## src/rtl/axi_func_pkg.sv

```systemverilog
// Shared AXI helpers: burst encoding, response codes and the address,
// byte-lane and wrap-boundary arithmetic used by the write front-end.
package axi_func_pkg;

    localparam int unsigned AXI_DATA_WIDTH = 32;
    localparam int unsigned STROBE_WIDTH   = AXI_DATA_WIDTH / 8;

    typedef enum logic [1:0] {
        BURST_FIXED = 2'd0,
        BURST_INCR  = 2'd1,
        BURST_WRAP  = 2'd2
    } burst_e;

    localparam logic [1:0] OKAY   = 2'b00;
    localparam logic [1:0] SLVERR = 2'b10;

    function automatic logic [31:0] aligned_address(input logic [31:0] addr,
                                                    input logic [2:0]  size);
        return (addr >> size) << size;
    endfunction

    // Wrap regions are always a power of two, so the lower boundary is a mask.
    function automatic logic [31:0] wrap_boundary(input logic [31:0] addr,
                                                  input logic [2:0]  size,
                                                  input logic [7:0]  len);
        logic [31:0] wrap_bytes;
        wrap_bytes = (32'(len) + 32'd1) << size;
        return addr & ~(wrap_bytes - 32'd1);
    endfunction

    function automatic logic [31:0] lower_byte_lane(input logic [31:0] addr,
                                                    input int unsigned db_log2);
        return addr & ((32'd1 << db_log2) - 32'd1);
    endfunction

    function automatic logic [31:0] upper_byte_lane(input logic [31:0] addr,
                                                    input logic [2:0]  size,
                                                    input int unsigned db_log2,
                                                    input logic        first_beat);
        logic [31:0] db_base;
        db_base = addr & ~((32'd1 << db_log2) - 32'd1);
        if (first_beat) begin
            return aligned_address(addr, size) + (32'd1 << size) - 32'd1 - db_base;
        end
        return lower_byte_lane(addr, db_log2) + (32'd1 << size) - 32'd1;
    endfunction

endpackage

```

## src/rtl/axi_wr_lane_calc.sv

```systemverilog
// Combinational per-beat address step and active byte-lane mask for one
// AXI write beat.
module axi_wr_lane_calc
    import axi_func_pkg::*;
#(
    parameter int unsigned DATA_WIDTH = 32,
    parameter int unsigned ADDR_WIDTH = 16
) (
    input  logic [ADDR_WIDTH-1:0]   cur_addr,
    input  logic [2:0]              size,
    input  logic [7:0]              len,
    input  burst_e                  burst,
    input  logic                    first_beat,
    output logic [ADDR_WIDTH-1:0]   next_addr,
    output logic [DATA_WIDTH/8-1:0] lane_mask
);

    localparam int unsigned DB      = DATA_WIDTH / 8;
    localparam int unsigned DB_LOG2 = $clog2(DB);

    logic [31:0] addr_w;
    logic [31:0] incr_addr;
    logic [31:0] wrap_lo;
    logic [31:0] wrap_hi;
    logic [31:0] nxt;
    logic [31:0] lane_lo;
    logic [31:0] lane_hi;

    // Arithmetic is done at 32 bits so the wrap upper boundary and the INCR
    // carry out of the top address never overflow before truncation.
    always_comb begin
        addr_w    = 32'(cur_addr);
        incr_addr = aligned_address(addr_w, size) + (32'd1 << size);
        wrap_lo   = wrap_boundary(addr_w, size, len);
        wrap_hi   = wrap_lo + ((32'(len) + 32'd1) << size);

        case (burst)
            BURST_FIXED: nxt = addr_w;
            BURST_WRAP:  nxt = (incr_addr == wrap_hi) ? wrap_lo : incr_addr;
            default:     nxt = incr_addr;
        endcase
        next_addr = ADDR_WIDTH'(nxt);

        lane_lo = lower_byte_lane(addr_w, DB_LOG2);
        lane_hi = upper_byte_lane(addr_w, size, DB_LOG2, first_beat);
        // NOTE: every output of a combinational block gets a default before any
        // conditional assignment, otherwise synthesis infers a latch.
        lane_mask = '0;
        for (int unsigned i = 0; i < DB; i++) begin
            lane_mask[i] = (i >= lane_lo) && (i <= lane_hi);
        end
    end

endmodule

```

## src/rtl/axi_sram_wr_ctrl.sv

```systemverilog
// AXI4 write-channel slave: accepts one AW burst at a time, issues one
// registered SRAM word write per W beat, then returns a B response.
module axi_sram_wr_ctrl
    import axi_func_pkg::*;
#(
    parameter int unsigned DATA_WIDTH = 32,
    parameter int unsigned ADDR_WIDTH = 16,
    parameter int unsigned ID_WIDTH   = 12
) (
    input  logic                                     ACLK,
    input  logic                                     ARESETn,
    input  logic [ID_WIDTH-1:0]                      awid,
    input  logic [ADDR_WIDTH-1:0]                    awaddr,
    input  logic [7:0]                               awlen,
    input  logic [2:0]                               awsize,
    input  logic [1:0]                               awburst,
    input  logic                                     awvalid,
    output logic                                     awready,
    input  logic [DATA_WIDTH-1:0]                    wdata,
    input  logic [DATA_WIDTH/8-1:0]                  wstrb,
    input  logic                                     wlast,
    input  logic                                     wvalid,
    output logic                                     wready,
    output logic [ID_WIDTH-1:0]                      bid,
    output logic [1:0]                               bresp,
    output logic                                     bvalid,
    input  logic                                     bready,
    output logic                                     mem_we,
    output logic [ADDR_WIDTH-$clog2(DATA_WIDTH/8)-1:0] mem_addr,
    output logic [DATA_WIDTH-1:0]                    mem_wdata,
    output logic [DATA_WIDTH/8-1:0]                  mem_be
);

    localparam int unsigned DB      = DATA_WIDTH / 8;
    localparam int unsigned DB_LOG2 = $clog2(DB);
    localparam int unsigned MEM_AW  = ADDR_WIDTH - DB_LOG2;

    typedef enum logic [1:0] {
        S_IDLE = 2'd0,
        S_DATA = 2'd1,
        S_RESP = 2'd2
    } state_e;

    state_e                state_q,     state_d;
    logic [ID_WIDTH-1:0]   id_q,        id_d;
    logic [ADDR_WIDTH-1:0] addr_q,      addr_d;
    logic [7:0]            len_q,       len_d;
    logic [2:0]            size_q,      size_d;
    burst_e                burst_q,     burst_d;
    logic [7:0]            beat_cnt_q,  beat_cnt_d;
    logic                  err_q,       err_d;
    logic                  awready_q,   awready_d;
    logic                  wready_q,    wready_d;
    logic                  bvalid_q,    bvalid_d;
    logic [1:0]            bresp_q,     bresp_d;
    logic [ID_WIDTH-1:0]   bid_q,       bid_d;
    logic                  mem_we_q,    mem_we_d;
    logic [MEM_AW-1:0]     mem_addr_q,  mem_addr_d;
    logic [DATA_WIDTH-1:0] mem_wdata_q, mem_wdata_d;
    logic [DB-1:0]         mem_be_q,    mem_be_d;

    logic [ADDR_WIDTH-1:0] next_addr;
    logic [DB-1:0]         lane_mask;
    logic                  size_err;
    logic                  wrap_err;
    logic                  last_beat;

    axi_wr_lane_calc #(
        .DATA_WIDTH (DATA_WIDTH),
        .ADDR_WIDTH (ADDR_WIDTH)
    ) u_lane_calc (
        .cur_addr   (addr_q),
        .size       (size_q),
        .len        (len_q),
        .burst      (burst_q),
        .first_beat (beat_cnt_q == 8'd0),
        .next_addr  (next_addr),
        .lane_mask  (lane_mask)
    );

    always_comb begin
        state_d     = state_q;
        id_d        = id_q;
        addr_d      = addr_q;
        len_d       = len_q;
        size_d      = size_q;
        burst_d     = burst_q;
        beat_cnt_d  = beat_cnt_q;
        err_d       = err_q;
        awready_d   = awready_q;
        wready_d    = wready_q;
        bvalid_d    = bvalid_q;
        bresp_d     = bresp_q;
        bid_d       = bid_q;
        mem_we_d    = 1'b0;
        mem_addr_d  = mem_addr_q;
        mem_wdata_d = mem_wdata_q;
        mem_be_d    = mem_be_q;

        size_err  = 32'(awsize) > DB_LOG2;
        wrap_err  = (awburst == 2'd2) && !(awlen inside {8'd1, 8'd3, 8'd7, 8'd15});
        last_beat = (beat_cnt_q == len_q);

        case (state_q)
            S_IDLE: begin
                awready_d = 1'b1;
                if (awvalid && awready_q) begin
                    id_d       = awid;
                    addr_d     = awaddr;
                    len_d      = awlen;
                    size_d     = awsize;
                    burst_d    = (awburst == 2'd3) ? BURST_INCR : burst_e'(awburst);
                    beat_cnt_d = 8'd0;
                    err_d      = size_err || wrap_err;
                    awready_d  = 1'b0;
                    wready_d   = 1'b1;
                    state_d    = S_DATA;
                end
            end

            S_DATA: begin
                if (wvalid && wready_q) begin
                    // The write uses the error flag as it stood before this beat.
                    mem_we_d    = !err_q;
                    mem_wdata_d = wdata;
                    mem_addr_d  = addr_q[ADDR_WIDTH-1:DB_LOG2];
                    mem_be_d    = lane_mask & wstrb;
                    addr_d      = next_addr;
                    beat_cnt_d  = beat_cnt_q + 8'd1;
                    if (wlast != last_beat) begin
                        err_d = 1'b1;
                    end
                    if (last_beat) begin
                        wready_d = 1'b0;
                        bvalid_d = 1'b1;
                        bid_d    = id_q;
                        bresp_d  = err_d ? SLVERR : OKAY;
                        state_d  = S_RESP;
                    end
                end
            end

            S_RESP: begin
                if (bvalid_q && bready) begin
                    bvalid_d  = 1'b0;
                    awready_d = 1'b1;
                    state_d   = S_IDLE;
                end
            end

            default: state_d = S_IDLE;
        endcase
    end

    // NOTE: sequential state uses non-blocking assignments so every flop
    // samples pre-edge values regardless of evaluation order.
    always_ff @(posedge ACLK or negedge ARESETn) begin
        if (!ARESETn) begin
            state_q     <= S_IDLE;
            id_q        <= '0;
            addr_q      <= '0;
            len_q       <= '0;
            size_q      <= '0;
            burst_q     <= BURST_FIXED;
            beat_cnt_q  <= '0;
            err_q       <= 1'b0;
            awready_q   <= 1'b0;
            wready_q    <= 1'b0;
            bvalid_q    <= 1'b0;
            bresp_q     <= '0;
            bid_q       <= '0;
            mem_we_q    <= 1'b0;
            mem_addr_q  <= '0;
            mem_wdata_q <= '0;
            mem_be_q    <= '0;
        end else begin
            state_q     <= state_d;
            id_q        <= id_d;
            addr_q      <= addr_d;
            len_q       <= len_d;
            size_q      <= size_d;
            burst_q     <= burst_d;
            beat_cnt_q  <= beat_cnt_d;
            err_q       <= err_d;
            awready_q   <= awready_d;
            wready_q    <= wready_d;
            bvalid_q    <= bvalid_d;
            bresp_q     <= bresp_d;
            bid_q       <= bid_d;
            mem_we_q    <= mem_we_d;
            mem_addr_q  <= mem_addr_d;
            mem_wdata_q <= mem_wdata_d;
            mem_be_q    <= mem_be_d;
        end
    end

    assign awready   = awready_q;
    assign wready    = wready_q;
    assign bvalid    = bvalid_q;
    assign bresp     = bresp_q;
    assign bid       = bid_q;
    assign mem_we    = mem_we_q;
    assign mem_addr  = mem_addr_q;
    assign mem_wdata = mem_wdata_q;
    assign mem_be    = mem_be_q;

endmodule

```

## config.mk

```make
export PLATFORM = asap7
export DESIGN_NAME = axi_sram_wr_ctrl
export DESIGN_NICKNAME = d
export VERILOG_FILES = /design/src/rtl/axi_func_pkg.sv /design/src/rtl/axi_wr_lane_calc.sv /design/src/rtl/axi_sram_wr_ctrl.sv
export SDC_FILE = /design/constraint.sdc
export NUM_CORES = 1
export LEC_CHECK = 0
export BUFFER_PORTS_ARGS = -buffer_cell BUFx4_ASAP7_75t_R
export CORE_MARGIN = 1.2
export CORE_UTILIZATION = 54
export CORNER = BC
export CTS_CLUSTER_SIZE = 30
export DETAILED_ROUTE_END_ITERATION = 10
export PLACE_DENSITY = 0.85
export RECOVER_POWER = 50
export SKIP_LAST_GASP = 1
export SLEW_MARGIN = 20
export SYNTH_ARGS = -nofsm -noshare
export SYNTH_HDL_FRONTEND = slang
export SYNTH_SLANG_ARGS = --single-unit
```

## constraint.sdc

```tcl
# times in ps, capacitances in fF
create_clock -name ACLK -period 980 [get_ports ACLK]
set_input_delay 0 -clock ACLK [delete_from_list [all_inputs] [get_ports ACLK]]
set_output_delay 0 -clock ACLK [all_outputs]
set_load 10 [all_outputs]
```

==> metrics.md <==
| Metric | Value |
|---|---|
| Die area | `roughly 340 sq um` |
| Detail Placement HPWL | `2390 um` |
| Slew headroom | `-0.149` |
| H-tree Lvls | `4` |
| RSZ-0062 raised after global routing | `false` |
| Static power due to leakage | `109 nW` |
| GRT overflow | `0` |
| Predominant post-synthesis flop cell | `DFFASRHQNx1` |
| MaxCap Viol Count | `0` |
| Clock slew at reported path FFs | `15 ps` |
| Setup TNS | `0 ps` |
| WL per Instance | `2.29 um` |
| Final Cell Area | `180 sq um` |
| Synth-to-Final Area Change | `30.4%` |
| CP Capture Type | `flip-flop` |
| Most frequent cells in the layout | `BUFx2 (314), DFFASRHQNx1 (119), TIEHIx1 (119), BUFx4 (116), INVx1 (115)` |
| First-pass GRT wire length | `between 6000 and 7000 um` |
| CP startpoint kind | `flip-flop` |
| Final hold vios | `3` |
| Clock buffer count from CTS | `17` |
| Gpl congestion | `~0.61` |
| Cells after synthesis | `between 1000 and 1500` |
| DRT iter0 DRCs | `391` |
| Slowest stage cell on the critical path | `DFFASRHQNx1` |
| Ratio of cells with drive above 1 in the final layout | `0.456` |
| Via-per-instance ratio | `roughly 7.5` |
| Most common cell after layout, fill and taps aside | `BUFx2` |
| Delay-heaviest family, CP | `simple AND/OR/NAND/NOR gates` |
| Starting density of the core | `0.553` |
| Vias in the first global route | `11800` |
| Vias | `12900` |
| Routed Antenna Nets | `0` |
| Final Setup Violations | `0` |
| Sequential-to-total area share from yosys stat | `0.327` |
| Critical Path Fanout Max | `29` |
| Outcome | `finished, violations left` |
| Net Sw Power | `around 0.84 mW` |
| CTS Sinks | `119` |
| Total track usage | `0.138` |
| Diodes inserted | `0` |
| Height of the die | `18.4 um` |
| Switching Share | `0.458` |
| Final period utilization | `0.669` |
| CP bufs+invs | `1` |
| WL final | `3920 um` |
| Syn_area_per_cell | `0.126 sq um` |
| # IOs | `151` |
| Final Skew | `between 7 and 8 ps` |
| Worst Tran Pin Value | `368 ps` |
| FF+latch count, synth | `119` |
| Sequential share of power | `0.202` |
| Sequential cell area | `roughly 45 sq um` |
| Nets@finish | `1667` |
| Cell Pwr Density | `10200 nW/um^2` |
| Pin count of the biggest net entering global routing | `87` |
| Worst hold margin | `-0.999 ps` |
| Fill count | `1028` |
| Slowest stage delay, CP | `90 ps` |
| PnR worst setup slack | `325 ps` |
| Multi-input logic area | `81.0 sq um` |
| Int Pwr | `0.995 mW` |
| Placement row count | `58` |
| Clk pwr share | `0.111` |
| Failing checks | `hold timing, slew limit` |
| Max IR drop VDD | `0.00572 V` |
| Combinational Power Share | `0.687` |
| Fmax | `1.53 GHz` |
| Die width | `18.4 um` |
| Clock root buffer | `BUFx4` |
| Pre-CTS setup slack | `341 ps` |
| Netlist cell types | `44` |
| Clk buf depth | `2` |
| Total power | `1.84 mW` |
| Async set-reset flop share out of synthesis | `1.00` |
| First-pass DRT Iterations | `4` |
| Cts repair resizes | `0` |
| DRC Markers | `0` |
| HP Class | `in2reg` |
| CP Class | `reg2reg` |
| Max-slew violations | `80` |
| Worst skew pair latency | `66 ps` |
| Post-route minimum period | `655 ps` |
| Yosys warning total | `1` |
| TritonCTS clock tree | `done` |
| Crit path cell chain | `OR5x1 > NAND3x1 > OA211x2 > AOI221x1 > AND4x1 > AO31x2 > AO221x1 > OR4x1 > AO221x1 > AND2x2 > XOR2x2 > XOR2x2 > AND5x2 > INVx1 > OA211x2 > AOI221x1` |
| Core ar. | `249 sq um` |
| WP data required | `approximately 1000 ps` |
| I/O Buffers | `149` |
| Cell area after synthesis | `about 140 sq um` |
| CP Data Arrival Time | `slightly above 700 ps` |
| Area post-placement | `156 sq um` |
==> worst paths after layout <==
check / depth (start not counted) / slack, ps / endpoint / from
min reg2reg: 1 / 41 / bid[5] / bid[5]
max in group asynchronous: 6 / 847 / addr_q[1] / ARESETn
max reg2reg: 16 / 325 / addr_q[8] / len_q[0]
min in group asynchronous: 5 / 26 / mem_wdata[1] / ARESETn
min: 6 / -1 / addr_q[14] / awaddr[14]
max: 16 / 325 / addr_q[8] / len_q[0]
==> final cells by class <==
class / count / share of cell area
tie: 120 / 0.0292
clock inverter: 12 / 0.00737
clock buffer: 20 / 0.0208
tap: 116 / 0.0188
multi-input combinational: 775 / 0.450
timing repair buffer: 432 / 0.194
inverter: 117 / 0.0286
sequential: 119 / 0.251
==> layer usage <==
layer  wire [um]  global-route usage
M5           170              0.0415
M7             0                   0
M6             0                   0
M2          1170               0.292
M3          2070               0.303
M4           506              0.0312
==> stage by stage <==
step	cells	util
after global placement	1401	0.624
final	1711	0.721
after CTS	1710	0.725
after global routing	1711	0.721
after floorplan	1213	-
after detailed placement	1401	0.624
==> worst min-delay path: cells and delay by family <==
kind	cells	cell delay [ps]
AOI/OAI and AO/OA	1	15
buffers and inverters	4	53
and+or+nand+nor	1	10
==> cells by family (layout without fill, tap and decap cells) <==
| kind of cell | after synthesis | after routing | synth area share |
|---|---|---|---|
| other | 2 | 120 | 0.000634 |
| XOR/XNOR | 52 | 52 | 0.0605 |
| AO/OA/AOI/OAI | 304 | 304 | 0.245 |
| buffers and inverters | 199 | 581 | 0.0850 |
| AND/OR/NAND/NOR | 415 | 415 | 0.277 |
| flip-flops | 119 | 119 | 0.327 |
| adder cells (fa/ha/maj) | 4 | 4 | 0.00486 |
==> state kept, by name (all words and copies together) (netlist names), 2 cells and up <==
register    count
mem_wdata      32
addr_q         16
mem_addr       14
bid            12
id_q           12
beat_cnt_q      8
len_q           8
mem_be          4
size_q          3
burst_q         2
state_q         2
==> cells in the mapped netlist (2+ instances only) <==
cell type    instances  area [sq um]
AOI211x1             5         0.875
BUFx2               69          5.03
OR5x1                7         0.816
AOI21x1             23          2.68
OA211x2             31          3.62
NAND3x1              8          1.28
OA22x2               2         0.292
AO221x1             21          3.06
AND2x2              83          7.26
OR3x1               45          3.94
AO31x2               3         0.700
MAJx2                2         0.262
AND3x1              78          6.82
AND5x2               2         0.583
NOR2x1              48          4.20
OA21x2              53          5.41
INVx1              115          5.03
OR4x1               14          1.43
XOR2x2              10          1.60
XNOR2x2             42          6.74
OA31x2               2         0.437
AND5x1               4         0.467
AO22x1               4         0.525
OAI21x1             23          2.68
OR2x2               25          2.19
OR4x2                3         0.350
AO21x1             114          9.97
AO32x1              12          1.40
BUFx3                6         0.525
OAI22x1              2         0.292
AOI221x1             5          1.02
NAND2x1             77          6.74
INVx2                2         0.117
FAx1                 2         0.408
BUFx6f               7          1.02
AND4x1              20          2.04
DFFASRHQNx1        119          45.1
==> power by group through the flow <==
stage / clock (mW) / combinational, mW / sequential, mW
after floorplan: 0 / 1.10 / 0.320
after global placement: 0 / 1.20 / 0.368
after detailed placement: 0 / 1.20 / 0.370
after CTS: 0.202 / 1.25 / 0.366
after global routing: 0.209 / 1.30 / 0.375
final: 0.204 / 1.26 / 0.372
==> what timing repair did <==
| action | CTS | global route |
|---|---|---|
| hold buffers | 277 | 1 |
| hold endpoints to repair | 205 | 2 |
| setup buffers | 0 | 0 |
Power figures use the tool's default switching activity.
